This run uses the ASAP7 PDK with modified .lib files. The gates' delay, capacitance and power values were changed, so the results differ from those of the original ASAP7. The other PDK files (.lef, .gds, wire RC) are unchanged.

`src/rtl/one_unit_mean_accumulator_pkg.sv`:
```
// Shared constants and FSM encoding for the one-unit mean accumulator
// and the subtractor that consumes its mean matrix.
package one_unit_mean_accumulator_pkg;

    localparam int MEAN_DW     = 26;
    localparam int MEAN_N_LOG2 = 8;

    typedef enum logic [1:0] {
        IDLE = 2'd0,
        ACC  = 2'd1,
        DONE = 2'd2
    } state_t;

endpackage

```
`src/rtl/one_unit_mean_accumulator_lane.sv`:
```
// One matrix element: wide signed accumulator plus the registered
// floor-shifted mean.
module one_unit_mean_lane
    import one_unit_mean_accumulator_pkg::*;
#(
    parameter int DW     = MEAN_DW,
    parameter int N_LOG2 = MEAN_N_LOG2
) (
    input  logic                 clk,
    input  logic                 rst,
    input  logic                 clr,
    input  logic                 add_en,
    input  logic                 load,
    input  logic signed [DW-1:0] sample,
    output logic signed [DW-1:0] mean
);

    localparam int AW = DW + N_LOG2;

    logic signed [AW-1:0] acc;
    logic signed [AW-1:0] ext;

    assign ext = {{N_LOG2{sample[DW-1]}}, sample};

    always_ff @(posedge clk or posedge rst) begin
        if (rst) begin
            acc <= '0;
        end else if (clr) begin
            acc <= '0;
        end else if (add_en) begin
            acc <= acc + ext;
        end
    end

    // Dropping the low N_LOG2 bits of a two's-complement sum floors it
    always_ff @(posedge clk or posedge rst) begin
        if (rst) begin
            mean <= '0;
        end else if (load) begin
            mean <= acc[N_LOG2 +: DW];
        end
    end

endmodule

```
`src/rtl/one_unit_mean_accumulator.sv`:
```
// Averages 2^N_LOG2 samples of a 4x4 signed matrix; the FSM and sample
// counter are shared by all sixteen lanes.
module one_unit_mean_accumulator
    import one_unit_mean_accumulator_pkg::*;
#(
    parameter int DW     = MEAN_DW,
    parameter int N_LOG2 = MEAN_N_LOG2
) (
    input  logic                 clk_mean,
    input  logic                 rst_mean,
    input  logic                 start,
    input  logic                 in_valid,
    input  logic signed [DW-1:0] i_11, i_12, i_13, i_14,
    input  logic signed [DW-1:0] i_21, i_22, i_23, i_24,
    input  logic signed [DW-1:0] i_31, i_32, i_33, i_34,
    input  logic signed [DW-1:0] i_41, i_42, i_43, i_44,
    output logic signed [DW-1:0] m_11, m_12, m_13, m_14,
    output logic signed [DW-1:0] m_21, m_22, m_23, m_24,
    output logic signed [DW-1:0] m_31, m_32, m_33, m_34,
    output logic signed [DW-1:0] m_41, m_42, m_43, m_44,
    output logic                 busy,
    output logic                 done
);

    state_t            state;
    state_t            state_nx;
    logic [N_LOG2-1:0] cnt;
    logic              clr;
    logic              add_en;
    logic              load;

    logic signed [DW-1:0] in_v [16];
    logic signed [DW-1:0] m_v  [16];

    always_ff @(posedge clk_mean or posedge rst_mean) begin
        if (rst_mean) begin
            state <= IDLE;
        end else begin
            state <= state_nx;
        end
    end

    always_comb begin
        state_nx = state;
        unique case (state)
            IDLE: if (start) state_nx = ACC;
            ACC: begin
                if (in_valid && (cnt == '1)) state_nx = DONE;
            end
            DONE: state_nx = IDLE;
            default: state_nx = IDLE;
        endcase
    end

    always_comb begin
        busy   = (state == ACC) || (state == DONE);
        clr    = (state == IDLE) && start;
        add_en = (state == ACC) && in_valid;
        load   = (state == DONE);
    end

    always_ff @(posedge clk_mean or posedge rst_mean) begin
        if (rst_mean) begin
            cnt  <= '0;
            done <= 1'b0;
        end else begin
            done <= load;
            if (clr) begin
                cnt <= '0;
            end else if (add_en) begin
                cnt <= cnt + 1'b1;
            end
        end
    end

    assign in_v[0]  = i_11;
    assign in_v[1]  = i_12;
    assign in_v[2]  = i_13;
    assign in_v[3]  = i_14;
    assign in_v[4]  = i_21;
    assign in_v[5]  = i_22;
    assign in_v[6]  = i_23;
    assign in_v[7]  = i_24;
    assign in_v[8]  = i_31;
    assign in_v[9]  = i_32;
    assign in_v[10] = i_33;
    assign in_v[11] = i_34;
    assign in_v[12] = i_41;
    assign in_v[13] = i_42;
    assign in_v[14] = i_43;
    assign in_v[15] = i_44;

    for (genvar g = 0; g < 16; g++) begin : g_lane
        one_unit_mean_lane #(
            .DW     (DW),
            .N_LOG2 (N_LOG2)
        ) u_lane (
            .clk    (clk_mean),
            .rst    (rst_mean),
            .clr    (clr),
            .add_en (add_en),
            .load   (load),
            .sample (in_v[g]),
            .mean   (m_v[g])
        );
    end

    assign m_11 = m_v[0];
    assign m_12 = m_v[1];
    assign m_13 = m_v[2];
    assign m_14 = m_v[3];
    assign m_21 = m_v[4];
    assign m_22 = m_v[5];
    assign m_23 = m_v[6];
    assign m_24 = m_v[7];
    assign m_31 = m_v[8];
    assign m_32 = m_v[9];
    assign m_33 = m_v[10];
    assign m_34 = m_v[11];
    assign m_41 = m_v[12];
    assign m_42 = m_v[13];
    assign m_43 = m_v[14];
    assign m_44 = m_v[15];

endmodule

```
`config.mk`:
```
export PLATFORM = asap7
export DESIGN_NAME = one_unit_mean_accumulator
export DESIGN_NICKNAME = d
export VERILOG_FILES = /design/src/rtl/one_unit_mean_accumulator_pkg.sv /design/src/rtl/one_unit_mean_accumulator_lane.sv /design/src/rtl/one_unit_mean_accumulator.sv
export SDC_FILE = /design/constraint.sdc
export NUM_CORES = 2
export LEC_CHECK = 0
export ABC_AREA = 1
export BUFFER_PORTS_ARGS = -buffer_cell BUFx2_ASAP7_75t_R
export CAP_MARGIN = 20
export CORE_MARGIN = 2
export CORE_UTILIZATION = 50
export CORNER = TC
export DETAILED_ROUTE_END_ITERATION = 10
export GPL_ROUTABILITY_DRIVEN = 0
export PLACE_DENSITY_LB_ADDON = 0.1
export SLEW_MARGIN = 5
export SYNTH_ARGS = -nofsm -noshare
export SYNTH_HDL_FRONTEND = slang
export SYNTH_SLANG_ARGS = --single-unit
export TC_NLDM_LIB_FILES = /design/modified/asap7sc7p5t_AO_RVT_TT_nldm_211120.lib /design/modified/asap7sc7p5t_INVBUF_RVT_TT_nldm_220122.lib /design/modified/asap7sc7p5t_OA_RVT_TT_nldm_211120.lib /design/modified/asap7sc7p5t_SIMPLE_RVT_TT_nldm_211120.lib /design/modified/asap7sc7p5t_SEQ_RVT_TT_nldm_220123.lib
```
`constraint.sdc`:
```
# times in ps, capacitances in fF
create_clock -name clk_mean -period 2030 [get_ports clk_mean]
set_input_delay 0 -clock clk_mean [delete_from_list [all_inputs] [get_ports clk_mean]]
set_output_delay 0 -clock clk_mean [all_outputs]
set_load 2 [all_outputs]
```
`asap7_excerpts/config.mk`:
```
# Excerpt of asap7/config.mk
# A value set with ?= is a default, which the design's own settings replace.
export DONT_USE_CELLS          = *x1p*_ASAP7* *xp*_ASAP7*
export DONT_USE_CELLS          += SDF* ICG*
export PLACE_DENSITY ?= 0.60
export MIN_ROUTING_LAYER       ?= M2
export MIN_CLK_ROUTING_LAYER   ?= M4
export MAX_ROUTING_LAYER       ?= M7
```
`asap7_excerpts/tech.lef`:
```
# Excerpt of asap7/lef/asap7_tech_1x_201209.lef
LAYER M1
  TYPE ROUTING ;
  DIRECTION VERTICAL ;
  PITCH 0.036 ;
  WIDTH 0.018 ;
END M1
LAYER M2
  TYPE ROUTING ;
  DIRECTION HORIZONTAL ;
  WIDTH 0.018 ;
  PITCH 0.045 0.036 ;
END M2
LAYER M3
  TYPE ROUTING ;
  DIRECTION VERTICAL ;
  PITCH 0.036 ;
  WIDTH 0.018 ;
END M3
LAYER M4
  TYPE ROUTING ;
  DIRECTION HORIZONTAL ;
  PITCH 0.048 ;
  WIDTH 0.024 ;
END M4
LAYER M5
  TYPE ROUTING ;
  DIRECTION VERTICAL ;
  PITCH 0.048 ;
  WIDTH 0.024 ;
END M5
LAYER M6
  TYPE ROUTING ;
  DIRECTION HORIZONTAL ;
  PITCH 0.064 ;
  WIDTH 0.032 ;
END M6
LAYER M7
  TYPE ROUTING ;
  DIRECTION VERTICAL ;
  PITCH 0.064 ;
  WIDTH 0.032 ;
  TYPE ROUTING ;
  DIRECTION VERTICAL ;
END M7
# Excerpt of asap7/lef/asap7sc7p5t_28_R_1x_220121a.lef
SITE asap7sc7p5t
  CLASS CORE ;
  SIZE 0.054 BY 0.270 ;
END asap7sc7p5t
```
`asap7_excerpts/setRC.tcl`:
```
# Excerpt of asap7/setRC.tcl
# kohm/um and fF/um, for estimates until the routed wires are extracted.
set_layer_rc -layer M2 -resistance 4.62311E-02 -capacitance 1.84542E-01
set_layer_rc -layer M3 -resistance 3.63251E-02 -capacitance 1.53955E-01
set_layer_rc -layer M4 -resistance 2.03083E-02 -capacitance 1.89434E-01
set_layer_rc -layer M5 -resistance 1.93005E-02 -capacitance 1.71593E-01
set_layer_rc -layer M6 -resistance 1.18619E-02 -capacitance 1.76146E-01
set_layer_rc -layer M7 -resistance 1.25311E-02 -capacitance 1.47030E-01
set_wire_rc -signal -resistance 3.23151E-02 -capacitance 1.73323E-01
set_wire_rc -clock -resistance 5.13971E-02 -capacitance 1.44549E-01
```
`asap7_excerpts/modified/cells.lib`:
```
/* modified .lib: these are not the original PDK's values */
/* An excerpt, not the whole library; the values are the modified ones that the flow read. Cells:
   for some kinds of gate, the type with the most total area after synthesis. Some cells of the
   worst setup path after synthesis are included. Delay tables are given for some arcs of that path,
   cut to the rows and columns near its slews and loads. Of an arc's conditions, only those that set
   its delay on the path are kept. Further tables are examples, with their first few index points
   only. All files have the units and conditions of the first. Other cells, attributes and tables
   are omitted. */
/* /design/modified/asap7sc7p5t_AO_RVT_TT_nldm_211120.lib (modified) */
library (asap7sc7p5t_AO_RVT_TT_nldm_211120) {
  delay_model : table_lookup;
  capacitive_load_unit (1,ff);
  leakage_power_unit : "1pW";
  time_unit : "1ps";
  voltage_unit : "1V";
  nom_voltage : 0.7;
  lu_table_template (delay_template_7x7_x1) {
    variable_1 : input_net_transition;
    variable_2 : total_output_net_capacitance;
  }
  power_lut_template (power_template_7x7_x1) {
    variable_1 : input_transition_time;
    variable_2 : total_output_net_capacitance;
  }
  cell (AOI21x1_ASAP7_75t_R) {
    area : 0.11664;
    leakage_power () {
      value : 85.0625;
    }
    pin (Y) {
      direction : output;
      function : "(!A1 * !B) + (!A2 * !B)";
      timing () {
        related_pin : "A2";
        timing_sense : negative_unate;
        timing_type : combinational;
        cell_rise (delay_template_7x7_x1) {
          index_1 ("10, 20, 40");
          index_2 ("2.88, 5.76");
          values ( \
            "14.8716, 23.1465", \
            "16.8847, 25.1561", \
            "20.6007, 29.0974" \
          );
        }
      }
      internal_power () {
        related_pin : "B";
        when : "(!A1 * !A2)";
        rise_power (power_template_7x7_x1) {
          index_1 ("5, 10, 20");
          index_2 ("0.36, 0.72");
          values ( \
            "0.182633, 0.185475", \
            "0.178497, 0.182031", \
            "0.178308, 0.178264" \
          );
        }
      }
    }
    pin (A1) {
      direction : input;
      capacitance : 1.01239;
      rise_capacitance : 0.999935;
      fall_capacitance : 1.01239;
    }
    pin (A2) {
      direction : input;
      capacitance : 0.876593;
      rise_capacitance : 0.876593;
      fall_capacitance : 0.875843;
    }
    pin (B) {
      direction : input;
      capacitance : 1.03228;
      rise_capacitance : 1.03228;
      fall_capacitance : 1.03048;
    }
  }
}
/* /design/modified/asap7sc7p5t_INVBUF_RVT_TT_nldm_220122.lib (modified) */
library (asap7sc7p5t_INVBUF_RVT_TT_nldm_211120) {
  lu_table_template (delay_template_7x7_x1) {
    variable_1 : input_net_transition;
    variable_2 : total_output_net_capacitance;
  }
  cell (BUFx2_ASAP7_75t_R) {
    area : 0.0729;
    leakage_power () {
      value : 77.7628;
    }
    pin (Y) {
      direction : output;
      function : "A";
      timing () {
        related_pin : "A";
        timing_sense : positive_unate;
        timing_type : combinational;
        cell_rise (delay_template_7x7_x1) {
          index_1 ("5, 10");
          index_2 ("1.44, 2.88, 5.76");
          values ( \
            "13.5399, 16.1908, 20.9678", \
            "14.9612, 17.5564, 22.4209" \
          );
        }
      }
    }
    pin (A) {
      direction : input;
      capacitance : 0.395366;
      rise_capacitance : 0.395366;
      fall_capacitance : 0.39533;
    }
  }
  cell (INVx1_ASAP7_75t_R) {
    area : 0.04374;
    leakage_power () {
      value : 36.8343;
    }
    pin (Y) {
      direction : output;
      function : "!A";
      timing () {
        related_pin : "A";
        timing_sense : negative_unate;
        timing_type : combinational;
        cell_rise (delay_template_7x7_x1) {
          index_1 ("5, 10, 20, 40, 80");
          index_2 ("0.72, 1.44, 2.88, 5.76");
          values ( \
            "6.97622, 9.93966, 15.7313, 27.2454", \
            "8.78635, 11.7321, 17.486, 29.0254", \
            "11.7091, 15.4213, 21.3762, 32.7821", \
            "15.8468, 20.9056, 28.5185, 40.3615", \
            "21.2946, 28.4045, 39.1281, 54.8628" \
          );
        }
      }
    }
    pin (A) {
      direction : input;
      capacitance : 0.458747;
      rise_capacitance : 0.458747;
      fall_capacitance : 0.458539;
    }
  }
}
/* /design/modified/asap7sc7p5t_OA_RVT_TT_nldm_211120.lib (modified) */
library (asap7sc7p5t_OA_RVT_TT_nldm_211120) {
  lu_table_template (delay_template_7x7_x1) {
    variable_1 : input_net_transition;
    variable_2 : total_output_net_capacitance;
  }
  cell (OAI21x1_ASAP7_75t_R) {
    area : 0.11664;
    leakage_power () {
      value : 99.4604;
    }
    pin (Y) {
      direction : output;
      function : "(!A1 * !A2) + (!B)";
      timing () {
        related_pin : "A2";
        timing_sense : negative_unate;
        timing_type : combinational;
        cell_rise (delay_template_7x7_x1) {
          index_1 ("5, 10, 20");
          index_2 ("2.88, 5.76, 11.52");
          values ( \
            "18.0447, 28.7536, 50.1553", \
            "19.3759, 30.1128, 51.5097", \
            "21.9419, 32.6882, 54.0524" \
          );
        }
      }
    }
    pin (A1) {
      direction : input;
      capacitance : 0.901044;
      rise_capacitance : 0.901044;
      fall_capacitance : 0.888611;
    }
    pin (A2) {
      direction : input;
      capacitance : 0.771523;
      rise_capacitance : 0.771523;
      fall_capacitance : 0.771462;
    }
    pin (B) {
      direction : input;
      capacitance : 1.01306;
      rise_capacitance : 1.01133;
      fall_capacitance : 1.01306;
    }
  }
}
/* /design/modified/asap7sc7p5t_SIMPLE_RVT_TT_nldm_211120.lib (modified) */
library (asap7sc7p5t_SIMPLE_RVT_TT_nldm_211120) {
  lu_table_template (delay_template_7x7_x1) {
    variable_1 : input_net_transition;
    variable_2 : total_output_net_capacitance;
  }
  power_lut_template (power_template_7x7_x1) {
    variable_1 : input_transition_time;
    variable_2 : total_output_net_capacitance;
  }
  cell (AND2x2_ASAP7_75t_R) {
    area : 0.08748;
    leakage_power () {
      value : 118.331;
    }
    pin (Y) {
      direction : output;
      function : "(A * B)";
      timing () {
        related_pin : "A";
        timing_sense : positive_unate;
        timing_type : combinational;
        cell_rise (delay_template_7x7_x1) {
          index_1 ("5, 10, 20");
          index_2 ("1.44, 2.88");
          values ( \
            "17.0708, 20.2186", \
            "18.1349, 21.2732", \
            "20.1629, 23.2959" \
          );
        }
      }
    }
    pin (A) {
      direction : input;
      capacitance : 0.420494;
      rise_capacitance : 0.420494;
      fall_capacitance : 0.40899;
    }
    pin (B) {
      direction : input;
      capacitance : 0.4579;
      rise_capacitance : 0.457642;
      fall_capacitance : 0.4579;
    }
  }
  cell (FAx1_ASAP7_75t_R) {
    area : 0.20412;
    leakage_power () {
      value : 182.483;
    }
    pin (CON) {
      direction : output;
      function : "(!A * !B) + (!A * !CI) + (!B * !CI)";
      timing () {
        related_pin : "B";
        timing_sense : negative_unate;
        timing_type : combinational;
        when : "(A * !CI)";
        cell_fall (delay_template_7x7_x1) {
          index_1 ("20, 40, 80");
          index_2 ("0.72, 1.44");
          values ( \
            "19.0388, 23.0423", \
            "24.3127, 28.8782", \
            "31.648, 37.7761" \
          );
        }
      }
    }
    pin (SN) {
      direction : output;
      function : "(A * B * !CI) + (A * !B * CI) + (!A * B * CI) + (!A * !B * !CI)";
    }
    pin (A) {
      direction : input;
      capacitance : 1.77215;
      rise_capacitance : 1.76859;
      fall_capacitance : 1.77215;
    }
    pin (B) {
      direction : input;
      capacitance : 1.93681;
      rise_capacitance : 1.93598;
      fall_capacitance : 1.93681;
    }
    pin (CI) {
      direction : input;
      capacitance : 1.44963;
      rise_capacitance : 1.44753;
      fall_capacitance : 1.44963;
    }
  }
  cell (NAND2x1_ASAP7_75t_R) {
    area : 0.08748;
    leakage_power () {
      value : 53.8289;
    }
    pin (Y) {
      direction : output;
      function : "(!A) + (!B)";
      timing () {
        related_pin : "A";
        timing_sense : negative_unate;
        timing_type : combinational;
        cell_rise (delay_template_7x7_x1) {
          index_1 ("5, 10, 20");
          index_2 ("0.72, 1.44, 2.88");
          values ( \
            "10.2733, 13.2079, 18.9316", \
            "11.9716, 15.0025, 20.707", \
            "15.5932, 18.567, 24.3422" \
          );
        }
      }
    }
    pin (A) {
      direction : input;
      capacitance : 0.722834;
      rise_capacitance : 0.722834;
      fall_capacitance : 0.696399;
    }
    pin (B) {
      direction : input;
      capacitance : 0.722942;
      rise_capacitance : 0.721855;
      fall_capacitance : 0.722942;
    }
  }
  cell (NOR2x1_ASAP7_75t_R) {
    area : 0.08748;
    leakage_power () {
      value : 45.9552;
    }
    pin (Y) {
      direction : output;
      function : "(!A * !B)";
      timing () {
        related_pin : "A";
        timing_sense : negative_unate;
        timing_type : combinational;
        cell_rise (delay_template_7x7_x1) {
          index_1 ("5, 10, 20");
          index_2 ("0.72, 1.44, 2.88");
          values ( \
            "7.21701, 9.39869, 13.6966", \
            "8.38622, 10.5851, 14.9054", \
            "10.2426, 12.6894, 17.0329" \
          );
        }
      }
      internal_power () {
        related_pin : "B";
        rise_power (power_template_7x7_x1) {
          index_1 ("5, 10");
          index_2 ("0.72, 1.44");
          values ( \
            "0.246327, 0.251155", \
            "0.238518, 0.245946" \
          );
        }
      }
    }
    pin (A) {
      direction : input;
      capacitance : 0.781061;
      rise_capacitance : 0.75172;
      fall_capacitance : 0.781061;
    }
    pin (B) {
      direction : input;
      capacitance : 0.7934;
      rise_capacitance : 0.7934;
      fall_capacitance : 0.791474;
    }
  }
  cell (OR2x2_ASAP7_75t_R) {
    area : 0.08748;
    leakage_power () {
      value : 136.669;
    }
    pin (Y) {
      direction : output;
      function : "(A) + (B)";
      timing () {
        related_pin : "A";
        timing_sense : positive_unate;
        timing_type : combinational;
        cell_rise (delay_template_7x7_x1) {
          index_1 ("5, 10, 20");
          index_2 ("1.44, 2.88");
          values ( \
            "20.3722, 24.0869", \
            "22.3147, 26.047", \
            "26.0224, 29.7065" \
          );
        }
      }
    }
    pin (A) {
      direction : input;
      capacitance : 0.430709;
      rise_capacitance : 0.421139;
      fall_capacitance : 0.430709;
    }
    pin (B) {
      direction : input;
      capacitance : 0.442649;
      rise_capacitance : 0.442649;
      fall_capacitance : 0.441625;
    }
  }
  cell (TIEHIx1_ASAP7_75t_R) {
    area : 0.04374;
    leakage_power () {
      value : 0.5261;
    }
    pin (H) {
      direction : output;
      function : "1";
    }
  }
  cell (XNOR2x2_ASAP7_75t_R) {
    area : 0.16038;
    leakage_power () {
      value : 217.614;
    }
    pin (Y) {
      direction : output;
      function : "(A * B) + (!A * !B)";
      timing () {
        related_pin : "A";
        timing_sense : positive_unate;
        timing_type : combinational;
        when : "B";
        cell_rise (delay_template_7x7_x1) {
          index_1 ("5, 10, 20");
          index_2 ("1.44, 2.88, 5.76");
          values ( \
            "31.5052, 36.8221, 45.953", \
            "33.1663, 38.4826, 47.6153", \
            "36.4007, 41.6993, 50.7981" \
          );
        }
      }
    }
    pin (A) {
      direction : input;
      capacitance : 0.797577;
      rise_capacitance : 0.794082;
      fall_capacitance : 0.797577;
    }
    pin (B) {
      direction : input;
      capacitance : 0.771085;
      rise_capacitance : 0.771085;
      fall_capacitance : 0.685331;
    }
  }
}
/* /design/modified/asap7sc7p5t_SEQ_RVT_TT_nldm_220123.lib (modified) */
library (asap7sc7p5t_SEQ_RVT_TT_nldm_220123) {
  lu_table_template (delay_template_7x7) {
    variable_1 : input_net_transition;
    variable_2 : total_output_net_capacitance;
  }
  power_lut_template (passive_power_template_7x1) {
    variable_1 : input_transition_time;
  }
  cell (DFFASRHQNx1_ASAP7_75t_R) {
    area : 0.37908;
    leakage_power () {
      value : 161.591;
    }
    pin (QN) {
      direction : output;
      function : "IQN";
      timing () {
        related_pin : "CLK";
        timing_sense : non_unate;
        timing_type : rising_edge;
        cell_fall (delay_template_7x7) {
          index_1 ("5, 10, 20");
          index_2 ("0.72, 1.44, 2.88");
          values ( \
            "48.131, 53.4824, 61.8388", \
            "49.7056, 55.0693, 63.4298", \
            "52.7944, 58.1595, 66.5217" \
          );
        }
      }
    }
    pin (CLK) {
      direction : input;
      capacitance : 0.370319;
      rise_capacitance : 0.370319;
      fall_capacitance : 0.368877;
      internal_power () {
        when : "(!D * !RESETN * !SETN * !QN)";
        rise_power (passive_power_template_7x1) {
          index_1 ("5, 10");
          values ( \
            "0.299056, 0.295801" \
          );
        }
      }
    }
    pin (D) {
      direction : input;
      capacitance : 0.449343;
      rise_capacitance : 0.449343;
      fall_capacitance : 0.447004;
    }
    pin (RESETN) {
      direction : input;
      capacitance : 0.591832;
      rise_capacitance : 0.591832;
      fall_capacitance : 0.589859;
    }
    pin (SETN) {
      direction : input;
      capacitance : 0.86356;
      rise_capacitance : 0.861792;
      fall_capacitance : 0.86356;
    }
    ff (IQN,IQNN) {
      clear : "!SETN";
      clocked_on : "CLK";
      next_state : "!D";
      preset : "!RESETN";
    }
  }
}
```
The following results are with the modified .lib, not the original.
## Word level (Yosys, flattened, before mapping)

Cells that the tools add are included.

| cells by class | value |
|---|---|
| add/sub/neg operators | 17 |
| equality and inequality tests | 5 |
| multiplexer cells | 37 |
| reduce and logical (&&, ||, !) cells | 7 |

Operators by type and width:

| kind | number |
|---|---|
| 34-bit 2-to-1 mux | 32 |
| 34-bit by 26-bit adder with 34-bit output | 16 |
| 8-bit 2-to-1 mux | 2 |
| 8-bit by 1-bit adder with 8-bit output, second input constant | 1 |
| 8-bit == test, second input constant | 1 |
| 2-bit 2-to-1 mux | 2 |
| 2-bit != test, second input constant | 2 |
| 2-bit one-hot mux with 2 select lines | 1 |
| 1-bit logical AND | 3 |
| 2-bit by 1-bit == test with 1-bit output, second input constant | 1 |
| 2-bit == test, second input constant | 1 |
| 2-bit logical NOT | 1 |
| 2-bit AND reduction | 1 |
| 2-bit nonzero test | 1 |
| 1-bit logical OR | 1 |

| storage, ports and cells | value |
|---|---|
| register bits after elaboration | 971 |
| input port bits | 420 |
| output and inout port bits | 418 |
| word-level logic and storage cells | 101 |

## Longest topological paths before layout

| depth | value |
|---|---|
| depth in word-level cells | 4 |
| depth in mapped cells | 15 |
| depth with buffers taken out | 15 |

## Cells and area by module

Synthesis repeated with hierarchy kept, for this count alone.

| second synthesis, totals | value |
|---|---|
| cells, all modules | 13214 |
| area total of the unflattened synthesis | 1426.653 sq um |

By module, submodules not included:

| module | times used | cells each | area each (sq um) | sequential area each (sq um) |
|---|---|---|---|---|
| one_unit_mean_lane at g_lane[0].u_lane ... | 8 | 825 | 88.982 | 22.745 |
| one_unit_mean_lane at g_lane[2].u_lane ... | 8 | 817 | 87.961 | 22.745 |
| one_unit_mean_accumulator | 1 | 78 | 11.110 | 4.170 |

## Worst setup path after synthesis

Ideal clock, no wire load.

| timing path | value |
|---|---|
| path kind | flip-flop to flip-flop |
| from | reg g_lane[0].u_lane.acc[1] |
| to | reg g_lane[0].u_lane.acc[14] |
| library setup time | 17.1 ps |
| arrival time | 265.2 ps |
| data required time | 2012.9 ps |
| setup slack | 1747.7 ps |
| cell stages (with the launch flop) | 13 |
| buffers on the path | 0 |
| period minus slack after synthesis | 282.3 ps |
| cell sequence | DFFASRHQNx1 -> INVx1 -> FAx1 -> INVx1 -> OAI21x1 -> AOI21x1 -> AOI21x1 -> OAI21x1 -> AOI21x1 -> INVx1 -> OA21x2 -> AOI21x1 -> INVx1 |

| on the way | value |
|---|---|
| longest elaborated chain between the ends | 3 |

RTL lines:

| item | RTL line | text |
|---|---|---|
| from (decl) | one_unit_mean_accumulator_lane.sv:20 | `logic signed [AW-1:0] acc;` |
| from (signal assigned) | one_unit_mean_accumulator_lane.sv:31 | `acc <= acc + ext;` |
| 34-bit by 26-bit adder with 34-bit output | one_unit_mean_accumulator_lane.sv:31 |  |
| 34-bit 2-to-1 mux | one_unit_mean_accumulator_lane.sv:30 | `end else if (add_en) begin` |
| 34-bit 2-to-1 mux | one_unit_mean_accumulator_lane.sv:28 | `end else if (clr) begin` |

No other way between the ends. The select of a mux whose other input is x is not followed.
A chain may end at the register's enable or synchronous reset.

## Worst setup path after layout

| timing path | value |
|---|---|
| from | reg state[1] |
| to | reg g_lane[0].u_lane.acc[13] |

| on the way | value |
|---|---|
| longest elaborated chain between the ends | 3 |
| elaborated cells on any way between the ends | 6 |
| classes of those cells | eq/ne (1); mux (1); reduce/logical (4) |

RTL lines:

| item | RTL line | text |
|---|---|---|
| from (decl) | one_unit_mean_accumulator.sv:25 | `state_t state;` |
| from (signal assigned) | one_unit_mean_accumulator.sv:39 | `state <= state_nx;` |
| 2-bit by 1-bit == test with 1-bit output / 2-bit logical NOT (equally long branches) | one_unit_mean_accumulator.sv:58, one_unit_mean_accumulator.sv:57 |  |
| 1-bit logical AND, on equally long branches | one_unit_mean_accumulator.sv:58, one_unit_mean_accumulator.sv:57 |  |
| 2-bit nonzero test (no line) / 34-bit 2-to-1 mux (equally long branches) | -- |  |

Parallel ways exist; a longest one is shown, timed or not.

## Use of the excerpt's cells after synthesis

Cells by type:

| library cell | number | area (sq um) |
|---|---|---|
| DFFASRHQNx1 | 971 | 368.087 |
| NOR2x1 | 3397 | 297.170 |
| AOI21x1 | 1579 | 184.175 |
| INVx1 | 3095 | 135.375 |
| NAND2x1 | 1003 | 87.742 |
| OAI21x1 | 529 | 61.703 |
| BUFx2 | 282 | 20.558 |
| AND2x2 | 232 | 20.295 |
| XNOR2x2 | 38 | 6.094 |
| OR2x2 | 56 | 4.899 |
| FAx1 | 16 | 3.266 |
| TIEHIx1 | 1 | 0.044 |
| other types (25) | 1620 | 170.542 |
| all cells | 12819 | 1359.950 |

## Worst setup path after synthesis, arc by arc

Ideal clock, no wire load.

| start of the path | value |
|---|---|
| path kind | flip-flop to flip-flop |
| launch clock arrival | 0.0 ps |

Arcs:

| library cell | timing arc | edges | slew at the input (ps) | fanout | output load (fF) | arc delay (ps) | arrival at the output (ps) |
|---|---|---|---|---|---|---|---|
| DFFASRHQNx1 | CLK->QN | rise->fall | 0.0 | 4 | 2.63 | 58.8 | 58.8 |
| INVx1 | A->Y | fall->rise | 33.4 | 3 | 3.45 | 28.5 | 87.3 |
| FAx1 | B->CON | rise->fall | 37.2 | 2 | 1.15 | 26.3 | 113.5 |
| INVx1 | A->Y | fall->rise | 30.0 | 1 | 1.01 | 15.5 | 129.1 |
| OAI21x1 | B->Y | rise->fall | 17.5 | 2 | 1.30 | 13.2 | 142.3 |
| AOI21x1 | A2->Y | fall->rise | 14.9 | 4 | 2.90 | 15.9 | 158.2 |
| AOI21x1 | A2->Y | rise->fall | 23.9 | 4 | 2.94 | 13.8 | 172.0 |
| OAI21x1 | A2->Y | fall->rise | 18.6 | 4 | 2.90 | 21.6 | 193.7 |
| AOI21x1 | A2->Y | rise->fall | 31.8 | 3 | 2.00 | 12.8 | 206.4 |
| INVx1 | A->Y | fall->rise | 15.6 | 4 | 2.92 | 19.8 | 226.2 |
| OA21x2 | A1->Y | rise->rise | 29.0 | 1 | 0.88 | 25.9 | 252.1 |
| AOI21x1 | A2->Y | rise->fall | 9.8 | 1 | 0.46 | 6.0 | 258.1 |
| INVx1 | A->Y | fall->rise | 8.3 | 1 | 0.45 | 7.1 | 265.2 |

| at the end point | value |
|---|---|
| arrival time | 265.2 ps |
| data required time | 2012.9 ps |
| setup slack | 1747.7 ps |

The following results are with the modified .lib, not the original.
==> impl_metrics.csv <==
group,metric,value,unit
status,outcome,"completed",
finish,drive_gt1_share,23.96,%
grt,grt_pass1_wl,56.69,mm
critical_path,cp_common_cell,"BUFx2",
sta,worstMarginPinSlew,308.3,ps
floorplanning,fp.dieW,56.15,um
critical_path,critPathBufInv,8,
finish,most-common-layout-cells,"NOR2x1 (3397), BUFx2 (3101), INVx1 (3091)",
drt,wl_m3,18.33,mm
drt,wl_per_cell,2.126,um
critical_path,path_max_fanout,103,
clock_network,clk_pin_slew,11,ps
logic_synthesis,synth_area,1360,um^2
sta,finalCritPeriodShare,26.02,%
placement,dpl.hpwl,28.18,mm
clock_network,htree_levels,3,
drt,wl,36.79,mm
floorplanning,die_area,3153,um^2
floorplanning,initial_utilization,50.39,%
critical_path,cpMaxStageDelayCell,"BUFx3",
logic_synthesis,yosysUniqueCellTypes,37,
floorplanning,core_area,2699,um^2
clock_network,cts_buffers,74,
drt,viasPerCell,6.663,
drt,drcViolationCount,0,
critical_path,cp.arrival,591,ps
sta,fmax,1.893,GHz
critical_path,reg2reg_slack,1502,ps
finish,area_growth,22.58,%
sta,hold_viol,0,
sta,final_max_slew_viol_count,0,
worst_hold_path,hold_path_class,"input port to async pin",
logic_synthesis,syn-instance-count,12820,
critical_path,path_depth,12,
finish,final_nets,17110,
drt,drtIter0Drc,1862,
logic_synthesis,synth_area_leaders,"DFFASRHQNx1 (27%), NOR2x1 (22%), AOI21x1 (14%)",
sta,period_needed,528.2,ps
grt,gr-total-overflow,0,
grt,grt_start_max_net_pins,136,
clock_network,clock_latency,77,ps
power_and_ir_drop,p_leak,0.7207,uW
clock_network,root_buffer,"BUFx16f",
drt,first_pass_iters,4,
critical_path,cp_cell_sequence,"NAND2x1 -> NOR2x1 -> INVx8 -> BUFx3 -> BUFx3 -> BUFx6f -> AOI21x1 -> BUFx2 -> AOI22x1 -> BUFx2 -> INVx1 -> BUFx2",
drt,wirelength_m2,13.25,mm
sta,slew_headroom,3.662,%
floorplanning,boundaryPins,838,
critical_path,critical_path_class,"flip-flop to flip-flop",
critical_path,reg2regPathDepth,12,
drt,dr_total_vias,115300,
finish,num_antenna_cells,0,
power_and_ir_drop,peakVddDrop,0.0009734,V
drt,antenna_left,0,
critical_path,crit_path_start_kind,"flip-flop",
grt,grt_pass1_vias,108400,
critical_path,critical_path.max_stage_delay,88,ps
grt,grtUsageTotal,13.71,%
finish,layout_commonest_cell,"NOR2x1",
power_and_ir_drop,cellPowerDensity,2716,nW/um^2
job,drv_cap,0,
floorplanning,rows,192,
finish,final_util,61.78,%
critical_path,crit_path_end_kind,"flip-flop",
logic_synthesis,ys_ff_latch,971,
sta,holdWs,4.340,ps
critical_path,cp_top_family,"buffers and inverters",
clock_network,cts_tree,"built",
sta,finClkSkew,8.803,ps
logic_synthesis,yosysWarnings,1,
placement,io_buffers,837,
clock_network,clockBufferDepth,3,
clock_network,cts_sinks,971,
sta,rsz0062_at_grt,"false",
sta,setup_viol,0,
logic_synthesis,netlist.area_leader.share,27.07,%
logic_synthesis,ys_seq_area_share,27.07,%
logic_synthesis,synth_area_per_cell,0.1061,um^2
logic_synthesis,yosys.area.top_type,"DFFASRHQNx1",
sta,setup_tns,0,ps
critical_path,required,2093,ps
floorplanning,die_y,56.15,um
drt,wl_m4,4.109,mm
stage by stage:
stage          setup slack [ps]  total power [uW]  area [um^2]  std cells
2_1_floorplan             931.3              3345         1402      13790
3_3_place_gp               1531              3653         1459      14920
3_5_place_dp               1524              3688         1459      14920
4_1_cts                    1511              4505         1666      17310
5_1_grt                    1483              4742         1667      17310
6_report                   1502              4527         1667      17310
Yosys cell counts:
library cell and number:
AO32x1 30, OR3x1 15, XOR2x2 37, TIEHIx1 1
BUFx6f 4, BUFx4f 9, AOI211x1 4, AO22x1 3
NOR2x1 3397, AND2x4 2, BUFx2 282, NAND2x2 17
XNOR2x2 38, INVx1 3095, OAI21x1 529, NAND3x1 54
XOR2x1 14, AND4x1 2, BUFx3 25, DFFASRHQNx1 971
BUFx12f 3, AOI22x1 87, OR2x2 56, AND2x2 232
NAND2x1 1003, FAx1 16, OAI22x1 29, OA22x2 62
INVx2 103, AND3x1 9, OA211x2 18, AO21x1 825
INVx3 13, NOR2x2 15, AOI21x1 1579, NOR3x1 92
OA21x2 148
power breakdown:
| group | internal [uW] | leakage [uW] | switching, uW |
|---|---|---|---|
| clock | 304 | 0.0382 | 202 |
| sequential | 809 | 0.0872 | 168 |
| combinational | 1180 | 0.595 | 1860 |
| total | 2290 | 0.721 | 2230 |
state kept, by name, summed over array words and instances (netlist names):
name and count:
cnt 8, done 1, state 2, g_lane.u_lane.acc 544, g_lane.u_lane.mean 416
worst reg2reg max path, stage delays in order, from the launching register on:
cell and delay, ps:
DFFASRHQNx1 64, NAND2x1 30, NOR2x1 25, INVx8 43, BUFx3 99, BUFx3 66
BUFx6f 74, AOI21x1 54, BUFx2 19, AOI22x1 9, BUFx2 18, INVx1 6
BUFx2 14
cells by family after synthesis:
group	after synthesis	share of synthesized area [%]
AND/OR/NAND/NOR	4894	32.41
buffers and inverters	3534	12.32
AO/OA/AOI/OAI	3314	26.90
flip-flops	971	27.07
XOR/XNOR	89	1.065
adder cells (fa/ha/maj)	16	0.2402
other	1	0.003216
layout make-up:
cell class	count	area, um^2
inverters	3211	142.6
well taps	578	16.85
multi-input cells	8313	824.3
clock inverters	23	2.610
fillers	15670	1032
clock buffers	110	39.61
tie cells	971	42.47
repair buffers	3131	230.5
flip-flops and latches	971	368.1
layer usage:
layer  part of all wire [%]  GRT usage [%]  up-vias
M4                       11          3.740      763
M5                      3.0          2.547        6
M3                       50          29.13     6069
M2                       36          31.06    63070
M6                        0              0        0
M7                        0              0        -
M1                        -              -    45410
path summary, 6_finish.rpt:
kind                                            from                   endpoint
setup reg to reg                            state[1]   g_lane[0].u_lane.acc[13]
hold reg to reg            g_lane[7].u_lane.mean[25]  g_lane[7].u_lane.mean[25]
max in group asynchronous                   rst_mean    g_lane[2].u_lane.acc[6]
setup / recovery                            state[1]   g_lane[0].u_lane.acc[13]
hold / removal                              rst_mean   g_lane[8].u_lane.acc[19]
min in group clk_mean                       i_21[20]   g_lane[4].u_lane.acc[20]
what timing repair did:
action | in CTS | in global routing
setup endpoints to repair | 0 | 0
hold buffers | 2256 | 0
setup buffers | 0 | 0
endpoints found under the hold margin | 664 | 0
Note: power is estimated with default switching activity, not from simulation.
